**config.mk**
```make
export PLATFORM = ihp-sg13g2
export DESIGN_NAME = hamming_acc
export DESIGN_NICKNAME = d
export VERILOG_FILES = /design/src/rtl/hamming_acc.sv
export SDC_FILE = /design/constraint.sdc
export NUM_CORES = 1
export LEC_CHECK = 0
export BUFFER_PORTS_ARGS = -buffer_cell sg13g2_buf_2
export CAP_MARGIN = 20
export CELL_PAD_IN_SITES_DETAIL_PLACEMENT = 1
export CELL_PAD_IN_SITES_GLOBAL_PLACEMENT = 1
export CORE_MARGIN = 25
export CORE_UTILIZATION = 35
export DETAILED_ROUTE_END_ITERATION = 7
export PLACE_DENSITY = 0.72
export SLEW_MARGIN = 20
export SYNTH_ARGS = -nofsm -noshare
export SYNTH_HDL_FRONTEND = slang
export SYNTH_SLANG_ARGS = --single-unit
```
**constraint.sdc**
```tcl
create_clock -name clk_i -period 5.7 [get_ports clk_i]
set_input_delay 0.855 -clock clk_i [delete_from_list [all_inputs] [get_ports clk_i]]
set_output_delay 0.855 -clock clk_i [all_outputs]
set_load 0.02 [all_outputs]
```
**src/rtl/hamming_acc.sv**
```systemverilog
// Hamming-distance accumulator: counts the set bits across a stream of XOR words.
// Popcount and saturating-accumulate stages are registered; the result is held until the consumer takes it.
module hamming_acc #(
   parameter int DATA_WIDTH = 32,
   parameter int LEN_WIDTH  = 16,
   parameter int ACC_WIDTH  = 32
) (
   input  logic                  clk_i,
   input  logic                  rst_i,
   input  logic                  start_i,
   input  logic [LEN_WIDTH-1:0]  len_i,
   input  logic [DATA_WIDTH-1:0] c_i,
   input  logic                  in_valid_i,
   output logic                  in_ready_o,
   output logic [ACC_WIDTH-1:0]  dist_o,
   output logic                  out_valid_o,
   input  logic                  out_ready_i,
   output logic                  busy_o
);

   localparam int PC_WIDTH = $clog2(DATA_WIDTH + 1);

   typedef enum logic [1:0] {
      IDLE,
      ACCUM,
      DRAIN,
      DONE
   } state_t;

   state_t                state;
   logic [LEN_WIDTH-1:0]  remaining;
   logic [ACC_WIDTH-1:0]  acc;
   logic [ACC_WIDTH-1:0]  accNext;
   logic [ACC_WIDTH:0]    sum;
   logic [PC_WIDTH-1:0]   pc;
   logic [PC_WIDTH-1:0]   wordCount;
   logic                  s1_valid;
   logic                  s1_last;
   logic                  accept;
   logic                  lastBeat;

   assign accept   = in_valid_i && in_ready_o;
   assign lastBeat = (remaining == LEN_WIDTH'(1));

   always_comb begin
      wordCount = '0;
      for (int i = 0; i < DATA_WIDTH; i++) begin
         wordCount = wordCount + PC_WIDTH'(c_i[i]);
      end
   end

   // The extra carry bit detects overflow so the accumulator pins at all-ones instead of wrapping.
   always_comb begin
      sum     = {1'b0, acc} + (ACC_WIDTH + 1)'(pc);
      accNext = sum[ACC_WIDTH] ? '1 : sum[ACC_WIDTH-1:0];
   end

   always_ff @(posedge clk_i) begin
      if (rst_i) begin
         pc       <= '0;
         s1_valid <= 1'b0;
         s1_last  <= 1'b0;
      end else begin
         s1_valid <= accept;
         s1_last  <= accept && lastBeat;
         if (accept) begin
            pc <= wordCount;
         end
      end
   end

   // Control FSM and stage 2; a fresh start clears acc after any stage-2 update in the same cycle.
   always_ff @(posedge clk_i) begin
      if (rst_i) begin
         state       <= IDLE;
         remaining   <= '0;
         acc         <= '0;
         in_ready_o  <= 1'b0;
         out_valid_o <= 1'b0;
         busy_o      <= 1'b0;
         dist_o      <= '0;
      end else begin
         if (s1_valid) begin
            acc <= accNext;
         end
         if (accept) begin
            remaining <= remaining - LEN_WIDTH'(1);
         end
         case (state)
            IDLE: begin
               if (start_i) begin
                  acc    <= '0;
                  busy_o <= 1'b1;
                  if (len_i != '0) begin
                     remaining  <= len_i;
                     in_ready_o <= 1'b1;
                     state      <= ACCUM;
                  end else begin
                     dist_o      <= '0;
                     out_valid_o <= 1'b1;
                     state       <= DONE;
                  end
               end
            end
            ACCUM: begin
               if (accept && lastBeat) begin
                  in_ready_o <= 1'b0;
                  state      <= DRAIN;
               end
            end
            DRAIN: begin
               if (s1_valid && s1_last) begin
                  dist_o      <= accNext;
                  out_valid_o <= 1'b1;
                  state       <= DONE;
               end
            end
            DONE: begin
               if (out_ready_i) begin
                  out_valid_o <= 1'b0;
                  busy_o      <= 1'b0;
                  state       <= IDLE;
               end
            end
            default: state <= IDLE;
         endcase
      end
   end

endmodule

```
**ihp-sg13g2_excerpts/config.mk**
```make
# Excerpt of ihp-sg13g2/config.mk
# The design's config.mk overrides what is set with ?=.
export DONT_USE_CELLS += \
sg13g2_lgcp_1 \
sg13g2_sighold \
sg13g2_slgcp_1 \
sg13g2_dfrbp_2
export CORE_MARGIN ?= 17.5
export PLACE_DENSITY ?= 0.65
export MIN_ROUTING_LAYER    ?= Metal2
export MAX_ROUTING_LAYER    ?= Metal5
```
**ihp-sg13g2_excerpts/tech.lef**
```lef
# Excerpt of ihp-sg13g2/lef/sg13g2_tech.lef
LAYER Metal1
  TYPE ROUTING ;
  DIRECTION HORIZONTAL ;
  PITCH 0.42 ;
  WIDTH 0.16 ;
END Metal1
LAYER Metal2
  TYPE ROUTING ;
  DIRECTION VERTICAL ;
  PITCH 0.48 ;
  WIDTH 0.20 ;
END Metal2
LAYER Metal3
  TYPE ROUTING ;
  DIRECTION HORIZONTAL ;
  PITCH 0.42 ;
  WIDTH 0.20 ;
END Metal3
LAYER Metal4
  TYPE ROUTING ;
  DIRECTION VERTICAL ;
  PITCH 0.48 ;
  WIDTH 0.20 ;
END Metal4
LAYER Metal5
  TYPE ROUTING ;
  DIRECTION HORIZONTAL ;
  PITCH 0.42 ;
  WIDTH 0.20 ;
END Metal5
# Excerpt of ihp-sg13g2/lef/sg13g2_stdcell.lef
SITE CoreSite
  CLASS CORE ;
  SIZE 0.48 BY 3.78 ;
END CoreSite
```
**ihp-sg13g2_excerpts/setRC.tcl**
```tcl
# Excerpt of ihp-sg13g2/setRC.tcl
# kohm/um and pF/um, for estimates until the routed wires are extracted.
set_layer_rc -layer Metal2 -resistance 2.53519E-03 -capacitance 1.69121E-04
set_layer_rc -layer Metal3 -resistance 1.54329E-03 -capacitance 1.82832E-04
set_layer_rc -layer Metal4 -resistance 6.31424E-04 -capacitance 1.66454E-04
set_layer_rc -layer Metal5 -resistance 6.84051E-04 -capacitance 8.57431E-05
set_wire_rc -signal -resistance 2.07259E-03 -capacitance 1.73072E-04
set_wire_rc -clock -resistance 2.48603E-03 -capacitance 1.44812E-04
```
**ihp-sg13g2_excerpts/cells.lib**
```liberty
/* Parts of the Liberty data used for synthesis and timing (excerpt, values as in the source).
   Cells: for some kinds of gate, the type with the most total area after synthesis of run 1. It
   also covers part of the worst setup path after synthesis of run 1. Some of that path's arcs have
   their delay table, in full. Of an arc's conditions, only those that set its delay on the path are
   kept. The other tables are samples, cut to their first index points. Everything else is left out.
   */
/* ihp-sg13g2/lib/sg13g2_stdcell_typ_1p20V_25C.lib */
library (sg13g2_stdcell_typ_1p20V_25C) {
  delay_model : table_lookup;
  capacitive_load_unit (1,pf);
  leakage_power_unit : "1pW";
  time_unit : "1ns";
  voltage_unit : "1V";
  nom_temperature : 25;
  nom_voltage : 1.2;
  operating_conditions (sg13g2_stdcell_typ_1p20V_25C) {
    process : 1;
    temperature : 25;
    voltage : 1.2;
  }
  power_lut_template (POWER_7x7ds1) {
    variable_1 : input_transition_time;
    variable_2 : total_output_net_capacitance;
  }
  lu_table_template (TIMING_DELAY_7x7ds1) {
    variable_1 : input_net_transition;
    variable_2 : total_output_net_capacitance;
  }
  power_lut_template (passive_POWER_7x1ds1) {
    variable_1 : input_transition_time;
  }
  cell (sg13g2_a22oi_1) {
    area : 10.8486;
    cell_leakage_power : 138.865;
    pin (Y) {
      direction : "output";
      function : "!((A1*A2)+(B1*B2))";
    }
    pin (A1) {
      direction : "input";
      capacitance : 0.00310361;
    }
    pin (A2) {
      direction : "input";
      capacitance : 0.00309569;
    }
    pin (B1) {
      direction : "input";
      capacitance : 0.00303787;
    }
    pin (B2) {
      direction : "input";
      capacitance : 0.00301539;
    }
  }
  cell (sg13g2_buf_1) {
    area : 7.2576;
    pin (X) {
      direction : "output";
      function : "A";
      timing () {
        related_pin : "A";
        timing_sense : positive_unate;
        timing_type : combinational;
        cell_rise (TIMING_DELAY_7x7ds1) {
          index_1 ("0.0186, 0.0966, 0.174, 0.3294, 0.6408, 1.263, 2.5074");
          index_2 ("0.001, 0.0234, 0.039, 0.0648, 0.108, 0.18, 0.3");
          values ( \
            "0.0497009, 0.115315, 0.158891, 0.230819, 0.350969, 0.551218, 0.884669", \
            "0.0829743, 0.149228, 0.192875, 0.26469, 0.385024, 0.585176, 0.91895", \
            "0.103788, 0.170779, 0.214343, 0.286279, 0.406452, 0.606907, 0.940268", \
            "0.132908, 0.202704, 0.246186, 0.317797, 0.437829, 0.63809, 0.971759", \
            "0.172056, 0.249008, 0.292117, 0.363637, 0.483223, 0.683356, 1.01661", \
            "0.224761, 0.315172, 0.358203, 0.429152, 0.5489, 0.747993, 1.08054", \
            "0.295565, 0.406667, 0.45348, 0.525325, 0.64542, 0.845755, 1.1786" \
          );
        }
      }
    }
    pin (A) {
      direction : "input";
      capacitance : 0.00226339;
    }
  }
  cell (sg13g2_dfrbpq_1) {
    area : 48.9888;
    cell_leakage_power : 510.516;
    pin (Q) {
      direction : "output";
      function : "IQ";
    }
    pin (CLK) {
      direction : "input";
      capacitance : 0.00276968;
      internal_power () {
        rise_power (passive_POWER_7x1ds1) {
          index_1 ("0.0186, 0.0966, 0.174");
          values ( \
            "0.0110468, 0.0106605, 0.0106869" \
          );
        }
      }
    }
    pin (D) {
      direction : "input";
      capacitance : 0.00141962;
    }
    pin (RESET_B) {
      direction : "input";
      capacitance : 0.00508666;
    }
    ff (IQ,IQN) {
      clear : "RESET_B'";
      clocked_on : "CLK";
      next_state : "D";
    }
  }
  cell (sg13g2_nor2_1) {
    area : 7.2576;
    cell_leakage_power : 82.9235;
    pin (Y) {
      direction : "output";
      function : "!(A+B)";
    }
    pin (A) {
      direction : "input";
      capacitance : 0.00304068;
    }
    pin (B) {
      direction : "input";
      capacitance : 0.00291906;
    }
  }
  cell (sg13g2_o21ai_1) {
    area : 9.072;
    cell_leakage_power : 126.64;
    pin (Y) {
      direction : "output";
      function : "!((A1+A2)*B1)";
    }
    pin (A1) {
      direction : "input";
      capacitance : 0.00337155;
    }
    pin (A2) {
      direction : "input";
      capacitance : 0.0033406;
    }
    pin (B1) {
      direction : "input";
      capacitance : 0.00320963;
    }
  }
  cell (sg13g2_xnor2_1) {
    area : 14.5152;
    cell_leakage_power : 194.767;
    pin (Y) {
      direction : "output";
      function : "!(A^B)";
      timing () {
        related_pin : "A";
        timing_sense : positive_unate;
        timing_type : combinational;
        when : "B";
        cell_rise (TIMING_DELAY_7x7ds1) {
          index_1 ("0.0186, 0.0966, 0.174, 0.3294, 0.6408, 1.263, 2.5074");
          index_2 ("0.001, 0.0234, 0.039, 0.0648, 0.108, 0.18, 0.3");
          values ( \
            "0.0729248, 0.140903, 0.184162, 0.255574, 0.375121, 0.574498, 0.906366", \
            "0.10391, 0.172873, 0.216345, 0.287862, 0.407449, 0.606753, 0.939012", \
            "0.125105, 0.195179, 0.238819, 0.31038, 0.43007, 0.62939, 0.961544", \
            "0.155739, 0.228027, 0.271689, 0.343391, 0.463161, 0.66248, 0.994477", \
            "0.198068, 0.277419, 0.320882, 0.392566, 0.512153, 0.711541, 1.04369", \
            "0.25358, 0.345386, 0.390384, 0.462101, 0.581458, 0.78095, 1.11214", \
            "0.325783, 0.438232, 0.486742, 0.560578, 0.68154, 0.882217, 1.21422" \
          );
        }
      }
      timing () {
        related_pin : "A";
        timing_sense : non_unate;
        timing_type : combinational;
        cell_rise (TIMING_DELAY_7x7ds1) {
          index_1 ("0.0186, 0.0966, 0.174, 0.3294, 0.6408, 1.263, 2.5074");
          index_2 ("0.001, 0.0234, 0.039, 0.0648, 0.108, 0.18, 0.3");
          values ( \
            "0.0543961, 0.186415, 0.276347, 0.425112, 0.673708, 1.0878, 1.77715", \
            "0.0819378, 0.218583, 0.308879, 0.457737, 0.706543, 1.12047, 1.81123", \
            "0.0990472, 0.246367, 0.337443, 0.486359, 0.735361, 1.15033, 1.8393", \
            "0.12188, 0.295512, 0.392438, 0.544284, 0.793939, 1.20834, 1.89846", \
            "0.150674, 0.374493, 0.486539, 0.652652, 0.911142, 1.32857, 2.01918", \
            "0.186094, 0.487448, 0.627663, 0.825129, 1.11529, 1.55645, 2.25615", \
            "0.232454, 0.638056, 0.827124, 1.08221, 1.43543, 1.94333, 2.70026" \
          );
        }
      }
      internal_power () {
        related_pin : "B";
        rise_power (POWER_7x7ds1) {
          index_1 ("0.0186, 0.0966");
          index_2 ("0.001, 0.0234");
          values ( \
            "0.00795466, 0.0079216", \
            "0.00761747, 0.00777512" \
          );
        }
      }
    }
    pin (A) {
      direction : "input";
      capacitance : 0.00562179;
    }
    pin (B) {
      direction : "input";
      capacitance : 0.00508831;
    }
  }
}
```
# == The excerpt's cells in the synthesized netlist of run 1 ==
# synth_cell_usage
cell_type,n,total_area_um2
dfrbpq_1,93,4556.0
xnor2_1,64,929.0
nor2_1,109,791.1
o21ai_1,54,489.9
a22oi_1,45,488.2
buf_1,50,362.9
other types (23),376,3650.6
total,791,11267.5

# == Slew, load and delay along the worst setup path after synthesis of run 1 ==
# No wires, ideal clock.
# synth_path_start
path_kind,input to register
input_arrival_ns,0.8550
# synth_arcs
cell_type,pins,edges,input_slew_ns,load_cap_pF,arc_delay_ns
buf_1,A to X,rise to rise,0.0000,0.0206,0.0991
xnor2_1,A to Y,rise to rise,0.0924,0.0051,0.1149
xnor2_1,B to Y,rise to rise,0.0779,0.0051,0.1050
xnor2_1,B to Y,rise to rise,0.0808,0.0179,0.1750
xnor2_1,A to Y,rise to rise,0.1818,0.0172,0.2074
xnor2_1,B to Y,rise to rise,0.1800,0.0145,0.1897
xnor2_1,B to Y,rise to rise,0.1670,0.0280,0.2744
a21o_1,A2 to X,rise to rise,0.2659,0.0062,0.1807
a21oi_2,A2 to Y,rise to fall,0.0449,0.0089,0.0675
a221oi_1,C1 to Y,fall to rise,0.0513,0.0027,0.0853
buf_2,A to X,rise to rise,0.1097,0.0180,0.1242
a21oi_1,A1 to Y,rise to fall,0.0511,0.0025,0.0582
or4_1,B to X,fall to fall,0.0518,0.0029,0.2000
nand3_1,B to Y,fall to rise,0.0419,0.0014,0.0390
# synth_path_end
arrival_ns,2.7753
required_ns,5.5785
path_slack_ns,2.8032

==> out/qor.csv, run 1 <==
stage,metric,value,unit
outcome,status,"finished, violations left",
outcome,violated checks,fanout limit,
clocking,Clock Root Buffer,buf_8,
synthesis,synth warn,1,
global_route,first-pass GRT wire length,37.6,mm
synthesis,Netlist cell types,29,
sta,Final Hold Violating Endpoints,0,
sta,Final setup viols,0,
pwr,Pleak,1120,nW
global_route,total track usage,6.18,%
floorplanning,Die X,229,µm
route,number of routed nets with antenna violations,0,
finish,share of layout cells above drive strength 1,10.9,%
synthesis,syn avg cell area,14.2,µm²
sta,Final WS setup,2590,ps
clocking,clock latency on the worst-skew pair,300,ps
sta,Final Slew Violations,0,
finish,Layout Nets,1026,
clocking,CTS sink cnt,93,
global_route,vias in the first global route,5950,
clocking,CTS tree,built,
critical_path,CP max FO,8,
route,Via Count,5583,
finish,n_diodes,0,
sta,max-fanout violation count,1,
placement,DP HPWL,19.2,mm
route,via/cell ratio,5.73,
sta,setup TNS,0,ps
route,final WL,23.7,mm
floorplanning,IO Count,88,
clocking,post-cts hold buffer count,0,
critical_path,FF-to-FF Start,pc[0],
placement,Place WS,2280,ps
clocking,Worst-path clk slew,30,ps
critical_path,reg2reg end,acc[20],
placement,Routability Congestion,0.523,
finish,# fillers,2298,
clocking,Setup Buffers After CTS,0,
floorplanning,num rows,47,
critical_path,required time of the critical path,5880,ps
finish,Layout Utilization,42.1,%
critical_path,R2R depth,14,
sta,skew final,4.34,ps
critical_path,crit path to,pc[3],
run,number of max-cap violations,0,
sta,Slew @ Worst Pin,375,ps
floorplanning,Die ar.,52600,µm²
clocking,H-tree depth,4,
placement,I/O Buffers,87,
critical_path,critical path launch point type,primary input,
route,initial DRC count,212,
synthesis,mapped cell area,11300,µm²
global_route,largest net degree at the start of global routing,17,
sta,Max Freq,322,MHz
critical_path,Setup Crit Path Kind,in -> reg,
critical_path,R2R setup slack,2740,ps
sta,final period utilization,54.5,%
floorplanning,Starting Density,35.5,%
hold_path,Worst Hold Class,reg -> reg,
floorplanning,core footprint,31700,µm²
critical_path,critical path endpoint category,flip-flop,
synthesis,Cells after Synth,791,
clocking,CTS Buffer Depth,2,
floorplanning,Taps Inserted,0,
sta,post-layout min period,3110,ps
synthesis,post-synthesis register bit count,93,
global_route,initial antenna violation count,0,
finish,"most common cell after layout, fill and taps aside",nor2_1,
route,DRC viols,0,
synthesis,"Seq/Total Area, Yosys",40.4,%
finish,Area Overhead vs Synth,18.6,%
floorplanning,Die H,229,µm
finish,most frequent cells in the layout,"109 x nor2_1, 93 x dfrbpq_1, 93 x tiehi",
sta,RSZ-0062 raised after global routing,no,
global_route,gr ovfl total,0,
clocking,TritonCTS Buffers,17,
route,drt pass-1 iters,4,
sta,slew margin rel.,85.0,%
pwr,Power Dens Cells,155,nW/µm²
critical_path,CP startpoint,c_i[25],
route,wire per inst,24.4,µm
clocking,post-cts sizing count,0,
critical_path,critical path arrival,3290,ps
pwr,VDD IR max,2200,µV
pwr,total power,2.08,mW
Yosys cell counts (all sizes together):
cell	instances	area share, %
inv	35	1.7
a22oi	45	4.3
tiehi	1	0.064
nor4	8	0.77
and2	33	2.7
nor2	109	7.0
nand4	8	0.77
and3	7	0.79
a221oi	18	2.3
or4	2	0.26
a21oi	54	4.4
o21ai	54	4.3
buf	57	3.8
nor3	28	2.3
a21o	18	2.0
nand2b	10	0.81
nand3	23	1.9
dfrbpq	93	40
mux2	3	0.48
and4	14	1.8
nand3b	2	0.23
nand2	59	3.8
xnor2	64	8.2
or3	3	0.34
or2	12	0.97
nor2b	10	0.81
xor2	21	2.7
final cells by class:
type                       instances  area, µm²  share of cell area, %
tie                               93        675                   5.05
timing repair buffer             128       1090                   8.13
clock inverter                     3       16.3                  0.122
sequential                        93       4560                   34.1
clock buffer                      17        749                   5.61
multi-input combinational        605       6090                   45.6
inverter                          35        191                   1.43
critical path, stage by stage:
cell and delay, ps:
buf_2 70, xnor2_1 160, xnor2_1 180, xnor2_1 250, xnor2_1 250, xnor2_1 240, xnor2_1 150, buf_1 180
nand4_1 190, a221oi_1 360, a21oi_1 140, or4_1 220, nand3_1 40
registers in the layout, summed over array words and instances (netlist names):
| register | cells |
|---|---|
| s1_valid | 1 |
| in_ready_o | 1 |
| acc | 32 |
| s1_last | 1 |
| dist_o | 32 |
| out_valid_o | 1 |
| state | 2 |
| remaining | 16 |
| pc | 6 |
| busy_o | 1 |
kinds of logic (layout without fill, tap and decap cells):
logic type,count (synthesis),count (layout),synth area share (%)
other,1,93,0.0644
multiplexers,3,3,0.483
buffers and inverters,92,183,5.47
flip-flops,93,93,40.4
XOR/XNOR,85,85,10.9
AND/OR/NAND/NOR,328,328,25.1
AO/OA/AOI/OAI,189,189,17.5
through the flow:
stage                     hold WS [ps]  std cells  area [µm²]
after floorplan                    283        883       11900
after global placement             283        954       12600
after detailed placement           294        954       12600
after CTS                          303        974       13400
after global routing               317        974       13400
final                              294        974       13400
where the power goes:
group	switching, mW	internal [mW]
clock network	0.206	0.422
registers	0.0165	0.921
logic	0.301	0.209
total	0.524	1.55
per-layer routing:
layer	vias up	wire length (µm)	part of all wire, %	global-route usage, %
Metal5	-	0	0	0
Metal4	0	214	0.90	0.0506
Metal3	28	10500	44	9.94
Metal2	2489	13000	55	15.3
Metal1	3066	-	-	-
worst min-delay path by stage:
stage | startpoint | to | slack, ps | cells after the start
2_1_floorplan | acc[31] | acc[31] | 280 | 2
3_3_place_gp | dist_o[7] | dist_o[7] | 280 | 2
3_5_place_dp | dist_o[7] | dist_o[7] | 290 | 2
4_1_cts | dist_o[2] | dist_o[2] | 300 | 2
5_1_grt | dist_o[7] | dist_o[7] | 320 | 2
6_report | dist_o[2] | dist_o[2] | 290 | 2
Power figures use the tool's default switching activity.
==> inputs of run 2 (changes only) <==
--- a/config.mk
+++ b/config.mk
@@ -12,7 +12,7 @@
 export CORE_MARGIN = 25
 export CORE_UTILIZATION = 35
 export DETAILED_ROUTE_END_ITERATION = 7
-export PLACE_DENSITY = 0.72
+export PLACE_DENSITY = 0.75
 export SLEW_MARGIN = 20
 export SYNTH_ARGS = -nofsm -noshare
 export SYNTH_HDL_FRONTEND = slang
==> constraint.sdc (replaced) <==
create_clock -name clk_i -period 2.7 [get_ports clk_i]
set_input_delay 0.405 -clock clk_i [delete_from_list [all_inputs] [get_ports clk_i]]
set_output_delay 0.405 -clock clk_i [all_outputs]
set_load 0.02 [all_outputs]
==> run 2 against run 1 <==
The run still ends with fanout limit unresolved; global-route usage hardly changed; clock skew is 2.3 ps higher; first-iteration DRC count is 0.47% higher; worst setup slack worse by 2300 ps; flip-flop and latch count stayed put; clock power is 110% higher; via count is 0.14% lower; combinational power is 120% higher; final cell count is 1.1% higher; non-clock buffer count is 11 higher; sequential share of layout area is 0.22 points lower; critical path type unchanged.
==> out/qor.csv, run 2 (synthesis gave the netlist of run 1 again) <==
stage,metric,value,unit,change
finish,multi-input logic area,6090,µm²,unchanged
finish,"most common cell after layout, fill and taps aside",nor2_1,,
route,number of routed nets with antenna violations,0,,unchanged
critical_path,crit-path cells,buf_2 > xnor2_1 > xnor2_1 > xnor2_1 > xnor2_1 > xnor2_1 > xnor2_1 > nand4_1 > a221oi_1 > a21oi_1 > or4_1 > nand3_1,,
floorplanning,Die X,229,µm,unchanged
pwr,Pleak,1110,nW,-0.79%
sta,Final Slew Violations,0,,unchanged
placement,I/O Buffers,87,,unchanged
finish,Storage cell area,4560,µm²,unchanged
critical_path,R2R depth,13,,-1
route,wire per inst,24.1,µm,-0.93%
finish,Top Registers,"acc (32), dist_o (32), remaining (16)",,
critical_path,CP startpoint,c_i[25],,
global_route,initial antenna violation count,0,,unchanged
sta,Max Freq,419,MHz,
critical_path,critical path arrival,2560,ps,-730 ps
sta,Slew @ Worst Pin,609,ps,+233 ps
pwr,total power,4.39,mW,+110%
placement,DP HPWL,19.2,mm,about the same
critical_path,cell mode on critical path,xnor2_1,,
route,Metal4 wire len,223,µm,+4.2%
route,Via Count,5575,,-0.14%
sta,max-fanout violation count,1,,unchanged
global_route,largest net degree at the start of global routing,17,,unchanged
clocking,TritonCTS Buffers,17,,unchanged
route,Metal2 WL,13.1,mm,+0.85%
critical_path,CP max FO,5,,-3
sta,skew final,6.67,ps,+2.33 ps
floorplanning,core footprint,31700,µm²,unchanged
finish,Area Overhead vs Synth,19.3,%,
hold_path,Hold Crit Depth,2,,unchanged
sta,setup TNS,0,ps,unchanged
critical_path,Crit path depth,12,,-1
route,top layer in use,Metal4,,
route,Metal3 WL,10.4,mm,-0.69%
placement,Routability Congestion,0.527,,+0.69%
finish,most frequent cells in the layout,"109 x nor2_1, 93 x dfrbpq_1, 93 x tiehi",,
sta,Final Hold Violating Endpoints,0,,unchanged
route,DRC viols,0,,unchanged
hold_path,Worst Hold Class,in -> reg,,
sta,final period utilization,88.4,%,
finish,n_diodes,0,,unchanged
finish,Layout Utilization,42.4,%,+0.27 points
clocking,clock latency on the worst-skew pair,300,ps,about the same
critical_path,critical path endpoint category,flip-flop,,
clocking,Setup Buffers After CTS,0,,unchanged
global_route,vias in the first global route,6016,,+1.1%
finish,# fillers,2299,,+0.044%
critical_path,R2R setup slack,380,ps,-2360 ps
placement,post-placement cell count,965,,+1.2%
clocking,post-cts sizing count,0,,unchanged
critical_path,critical path launch point type,primary input,,
sta,Final setup viols,0,,unchanged
critical_path,reg2reg end,dist_o[22],,
floorplanning,Taps Inserted,0,,unchanged
pwr,VDD IR max,9610,µV,+340%
global_route,first-pass GRT wire length,37.8,mm,+0.36%
clocking,Worst-path clk slew,30,ps,about the same
global_route,gr ovfl total,0,,unchanged
clocking,CTS sink cnt,93,,unchanged
route,drt pass-1 iters,4,,unchanged
critical_path,Setup Crit Path Kind,in -> reg,,
critical_path,slowest CP cell,a221oi_1,,
floorplanning,Starting Density,35.5,%,unchanged
pwr,Power Dens Cells,327,nW/µm²,+110%
outcome,violated checks,fanout limit,,
route,final WL,23.8,mm,+0.19%
clocking,post-cts hold buffer count,0,,unchanged
clocking,H-tree depth,4,,unchanged
floorplanning,num rows,47,,unchanged
route,initial DRC count,213,,+0.47%
clocking,CTS Buffer Depth,2,,unchanged
floorplanning,IO Count,88,,unchanged
outcome,status,"finished, violations left",,
critical_path,CP max stage delay,290,ps,-70 ps
critical_path,Crit path buffers/inverters,1,,-1
clocking,CTS tree,built,,
critical_path,CP top delay family,XOR/XNOR gates,,
sta,post-layout min period,2390,ps,
floorplanning,Die ar.,52600,µm²,unchanged
sta,RSZ-0062 raised after global routing,no,,
clocking,Clock Root Buffer,buf_8,,
finish,Layout Nets,1037,,+1.1%
sta,slew margin rel.,75.7,%,-9.3 points
route,via/cell ratio,5.66,,-1.3%
finish,"non-filler cells, final",985,,+1.1%
finish,share of layout cells above drive strength 1,11.1,%,+0.18 points
floorplanning,Die H,229,µm,unchanged
critical_path,required time of the critical path,2880,ps,-3000 ps
critical_path,FF-to-FF Start,pc[0],,
critical_path,crit path to,pc[3],,
run,number of max-cap violations,0,,unchanged
global_route,total track usage,6.17,%,-0.015 points
run 2: cell types whose count changed in the layout (fill, tap and decap cells not counted), sizes merged:
cell and change:
buf +11
run 2: worst min-delay path by stage:
stage / from / end / slack [ps]
after floorplan: acc[31] / acc[31] / 280
after global placement: dist_o[31] / dist_o[31] / 290
after detailed placement: dist_o[20] / dist_o[20] / 290
after CTS: rst_i / remaining[0] / 270
after global routing: rst_i / remaining[1] / 260
final: rst_i / remaining[0] / 260
run 2: where the power goes:
group	total, mW	switching (mW)	internal, mW
clock network	1.31	0.422	0.890
registers	1.98	0.0353	1.94
logic	1.10	0.634	0.466
total	4.39	1.09	3.30
run 2: layout make-up:
cell class                      count  area share, %
Clock buffer                       17           5.57
Clock inverter                      3          0.121
Inverter                           35           1.42
Multi-Input combinational cell    605           45.3
Sequential cell                    93           33.9
Tie cell                           93           5.02
Timing Repair Buffer              139           8.72
run 2: through the flow:
stage                     area [µm²]  hold WS (ps)  setup slack, ps
after global placement         12700           287              148
final                          13400           262              312
after global routing           13400           260             96.0
after CTS                      13400           267              319
after detailed placement       12700           290             3.38
after floorplan                11900           283              253
run 2: routing by layer:
metal	GRT usage, %	vias to the layer above
Metal3	9.99	38
Metal1	-	3097
Metal4	0	0
Metal5	0	-
Metal2	15.2	2440
==> inputs of run 3 (changes only) <==
--- a/config.mk
+++ b/config.mk
@@ -13,6 +13,7 @@
 export CORE_UTILIZATION = 35
 export DETAILED_ROUTE_END_ITERATION = 7
 export PLACE_DENSITY = 0.75
+export REMOVE_ABC_BUFFERS = 1
 export SLEW_MARGIN = 20
 export SYNTH_ARGS = -nofsm -noshare
 export SYNTH_HDL_FRONTEND = slang
==> run 3 against run 2 <==
The run still ends with fanout limit unresolved; hold slack better by 35 ps; critical path depth is 1 higher; count of clock-buffer cells in the layout stayed put; sequential share of layout area is 0.050 points higher; global-route usage is 0.17 points lower; worst setup slack worse by 17 ps.
==> out/qor.csv, run 3 (synthesis gave the netlist of run 1 again) <==
stage,metric,value,unit,change
floorplanning,Die ar.,52600,µm²,unchanged
critical_path,CP max stage delay,340,ps,+50 ps
finish,n_diodes,0,,unchanged
finish,share of layout cells above drive strength 1,10.9,%,-0.17 points
finish,"non-filler cells, final",982,,-0.30%
placement,post-placement cell count,962,,-0.31%
sta,skew final,5.79,ps,-0.882 ps
sta,post-layout min period,2410,ps,+17.2 ps
global_route,vias in the first global route,5949,,-1.1%
clocking,clock latency on the worst-skew pair,300,ps,about the same
floorplanning,num rows,47,,unchanged
floorplanning,core footprint,31700,µm²,unchanged
global_route,total track usage,5.99,%,-0.17 points
run,number of max-cap violations,0,,unchanged
placement,Routability Congestion,0.533,,+1.2%
sta,Final Hold Violating Endpoints,0,,unchanged
finish,Area Overhead vs Synth,19.2,%,
route,initial DRC count,193,,-9.4%
critical_path,CP max FO,6,,+1
clocking,TritonCTS Buffers,17,,unchanged
outcome,violated checks,fanout limit,,
clocking,CTS Buffer Depth,2,,unchanged
critical_path,critical path launch point type,flip-flop,,
clocking,post-cts sizing count,0,,unchanged
sta,slew margin rel.,77.0,%,+1.3 points
clocking,CTS sink cnt,93,,unchanged
pwr,fraction of power consumed by combinational cells,24.9,%,about the same
sta,Final WS setup,295,ps,-17.2 ps
route,number of routed nets with antenna violations,0,,unchanged
route,final WL,23.4,mm,-1.6%
pwr,Net Sw Power,1.08,mW,-1.4%
finish,Layout Nets,1034,,-0.29%
global_route,largest net degree at the start of global routing,17,,unchanged
sta,Final Slew Violations,0,,unchanged
sta,final period utilization,89.1,%,+0.64 points
critical_path,critical path arrival,2580,ps,+20 ps
route,via/cell ratio,5.64,,-0.38%
floorplanning,Die H,229,µm,unchanged
route,drt pass-1 iters,4,,unchanged
floorplanning,Starting Density,35.5,%,unchanged
critical_path,required time of the critical path,2880,ps,about the same
clocking,Worst-path clk slew,30,ps,about the same
floorplanning,IO Count,88,,unchanged
clocking,post-cts hold buffer count,0,,unchanged
critical_path,slowest CP cell,nor2b_1,,
pwr,Power Dens Cells,326,nW/µm²,-0.24%
pwr,Pleak,1110,nW,+0.32%
sta,setup TNS,0,ps,unchanged
finish,"most common cell after layout, fill and taps aside",nor2_1,,
clocking,Setup Buffers After CTS,0,,unchanged
sta,RSZ-0062 raised after global routing,no,,
critical_path,crit-path cells,a22oi_1 > a21oi_1 > a221oi_1 > o21ai_1 > nand3_1 > a21o_1 > nor4_1 > nor2b_1 > nand2_1 > xnor2_1 > nand2_1 > a22oi_1 > nor2_1,,
finish,Top Registers,"acc (32), dist_o (32), remaining (16)",,
global_route,gr ovfl total,0,,unchanged
pwr,Switching Share,24.6,%,-0.26 points
finish,# fillers,2310,,+0.48%
route,Via Count,5537,,-0.68%
clocking,CTS tree,built,,
global_route,initial antenna violation count,0,,unchanged
route,DRC viols,0,,unchanged
floorplanning,Die X,229,µm,unchanged
hold_path,Worst Hold Class,reg -> reg,,
sta,Slew @ Worst Pin,576,ps,-32.6 ps
placement,DP HPWL,19.1,mm,-0.71%
critical_path,Setup Crit Path Kind,reg -> reg,,
clocking,H-tree depth,4,,unchanged
critical_path,critical path endpoint category,flip-flop,,
placement,Place WS,46.4,ps,+43.1 ps
global_route,first-pass GRT wire length,36.9,mm,-2.4%
placement,I/O Buffers,87,,unchanged
clocking,Clock Root Buffer,buf_8,,
sta,Max Freq,416,MHz,-0.71%
pwr,VDD IR max,3940,µV,-59%
route,wire per inst,23.8,µm,-1.3%
finish,most frequent cells in the layout,"109 x nor2_1, 93 x dfrbpq_1, 93 x tiehi",,
sta,Final setup viols,0,,unchanged
floorplanning,Taps Inserted,0,,unchanged
pwr,clock power share,29.8,%,about the same
sta,max-fanout violation count,1,,unchanged
pwr,Flop pwr share,45.3,%,+0.2 points
pwr,Pint,3.30,mW,about the same
outcome,status,"finished, violations left",,
run 3: cell count changes in the layout (fill, tap and decap cells not counted):
cell / before / now
buf_4: 0 / 1
buf_2: 90 / 87
buf_1: 49 / 48
run 3: per-layer routing:
| layer | up-vias | wire (µm) | global-route usage [%] |
|---|---|---|---|
| Metal4 | 0 | 177 | 0.00843 |
| Metal3 | 33 | 10200 | 9.61 |
| Metal1 | 3093 | - | - |
| Metal5 | - | 0 | 0 |
| Metal2 | 2411 | 13000 | 14.9 |
run 3: cell type report:
class	instances	area [µm²]	share of cell area, %
clock buffers	17	749	5.58
clock inverters	3	16.3	0.122
inverters	35	191	1.42
multi-input cells	605	6090	45.3
flip-flops and latches	93	4560	33.9
tie cells	93	675	5.03
repair buffers	136	1150	8.58
run 3: path summary, 6_finish.rpt:
path                                 start    endpoint  slack (ps)  cells past startpoint
worst min register to register  dist_o[20]  dist_o[20]         300                      2
worst max-delay path                 pc[0]  dist_o[22]         290                     13
worst max register to register       pc[0]  dist_o[22]         290                     13
worst min-delay path            dist_o[20]  dist_o[20]         300                      2
run 3: power groups by stage:
stage               logic, mW  registers, mW  clock network [mW]
finish                   1.09           1.98                1.30
global route             1.24           1.98                1.39
CTS                      1.10           1.98                1.33
detailed placement       1.10           2.00                   0
global placement         1.08           2.00                   0
floorplan               0.825           1.99                   0
run 3: per-stage QoR:
step | cell area, µm² | utilization (%) | power [mW] | hold WS [ps]
floorplan | 11500 | - | 2.82 | 283
global placement | 12700 | 39.9 | 3.07 | 286
detailed placement | 12700 | 39.9 | 3.10 | 295
CTS | 13400 | 42.3 | 4.42 | 280
finish | 13400 | 42.3 | 4.38 | 297
global route | 13400 | 42.3 | 4.61 | 273
run 3: critical path: cells and delay by family, from the launching register on:
family	cells	cell delay, ps
AOI/OAI and AO/OA	6	860
xor gates and xnor gates	1	120
DFF	1	230
and+or+nand+nor	6	1090
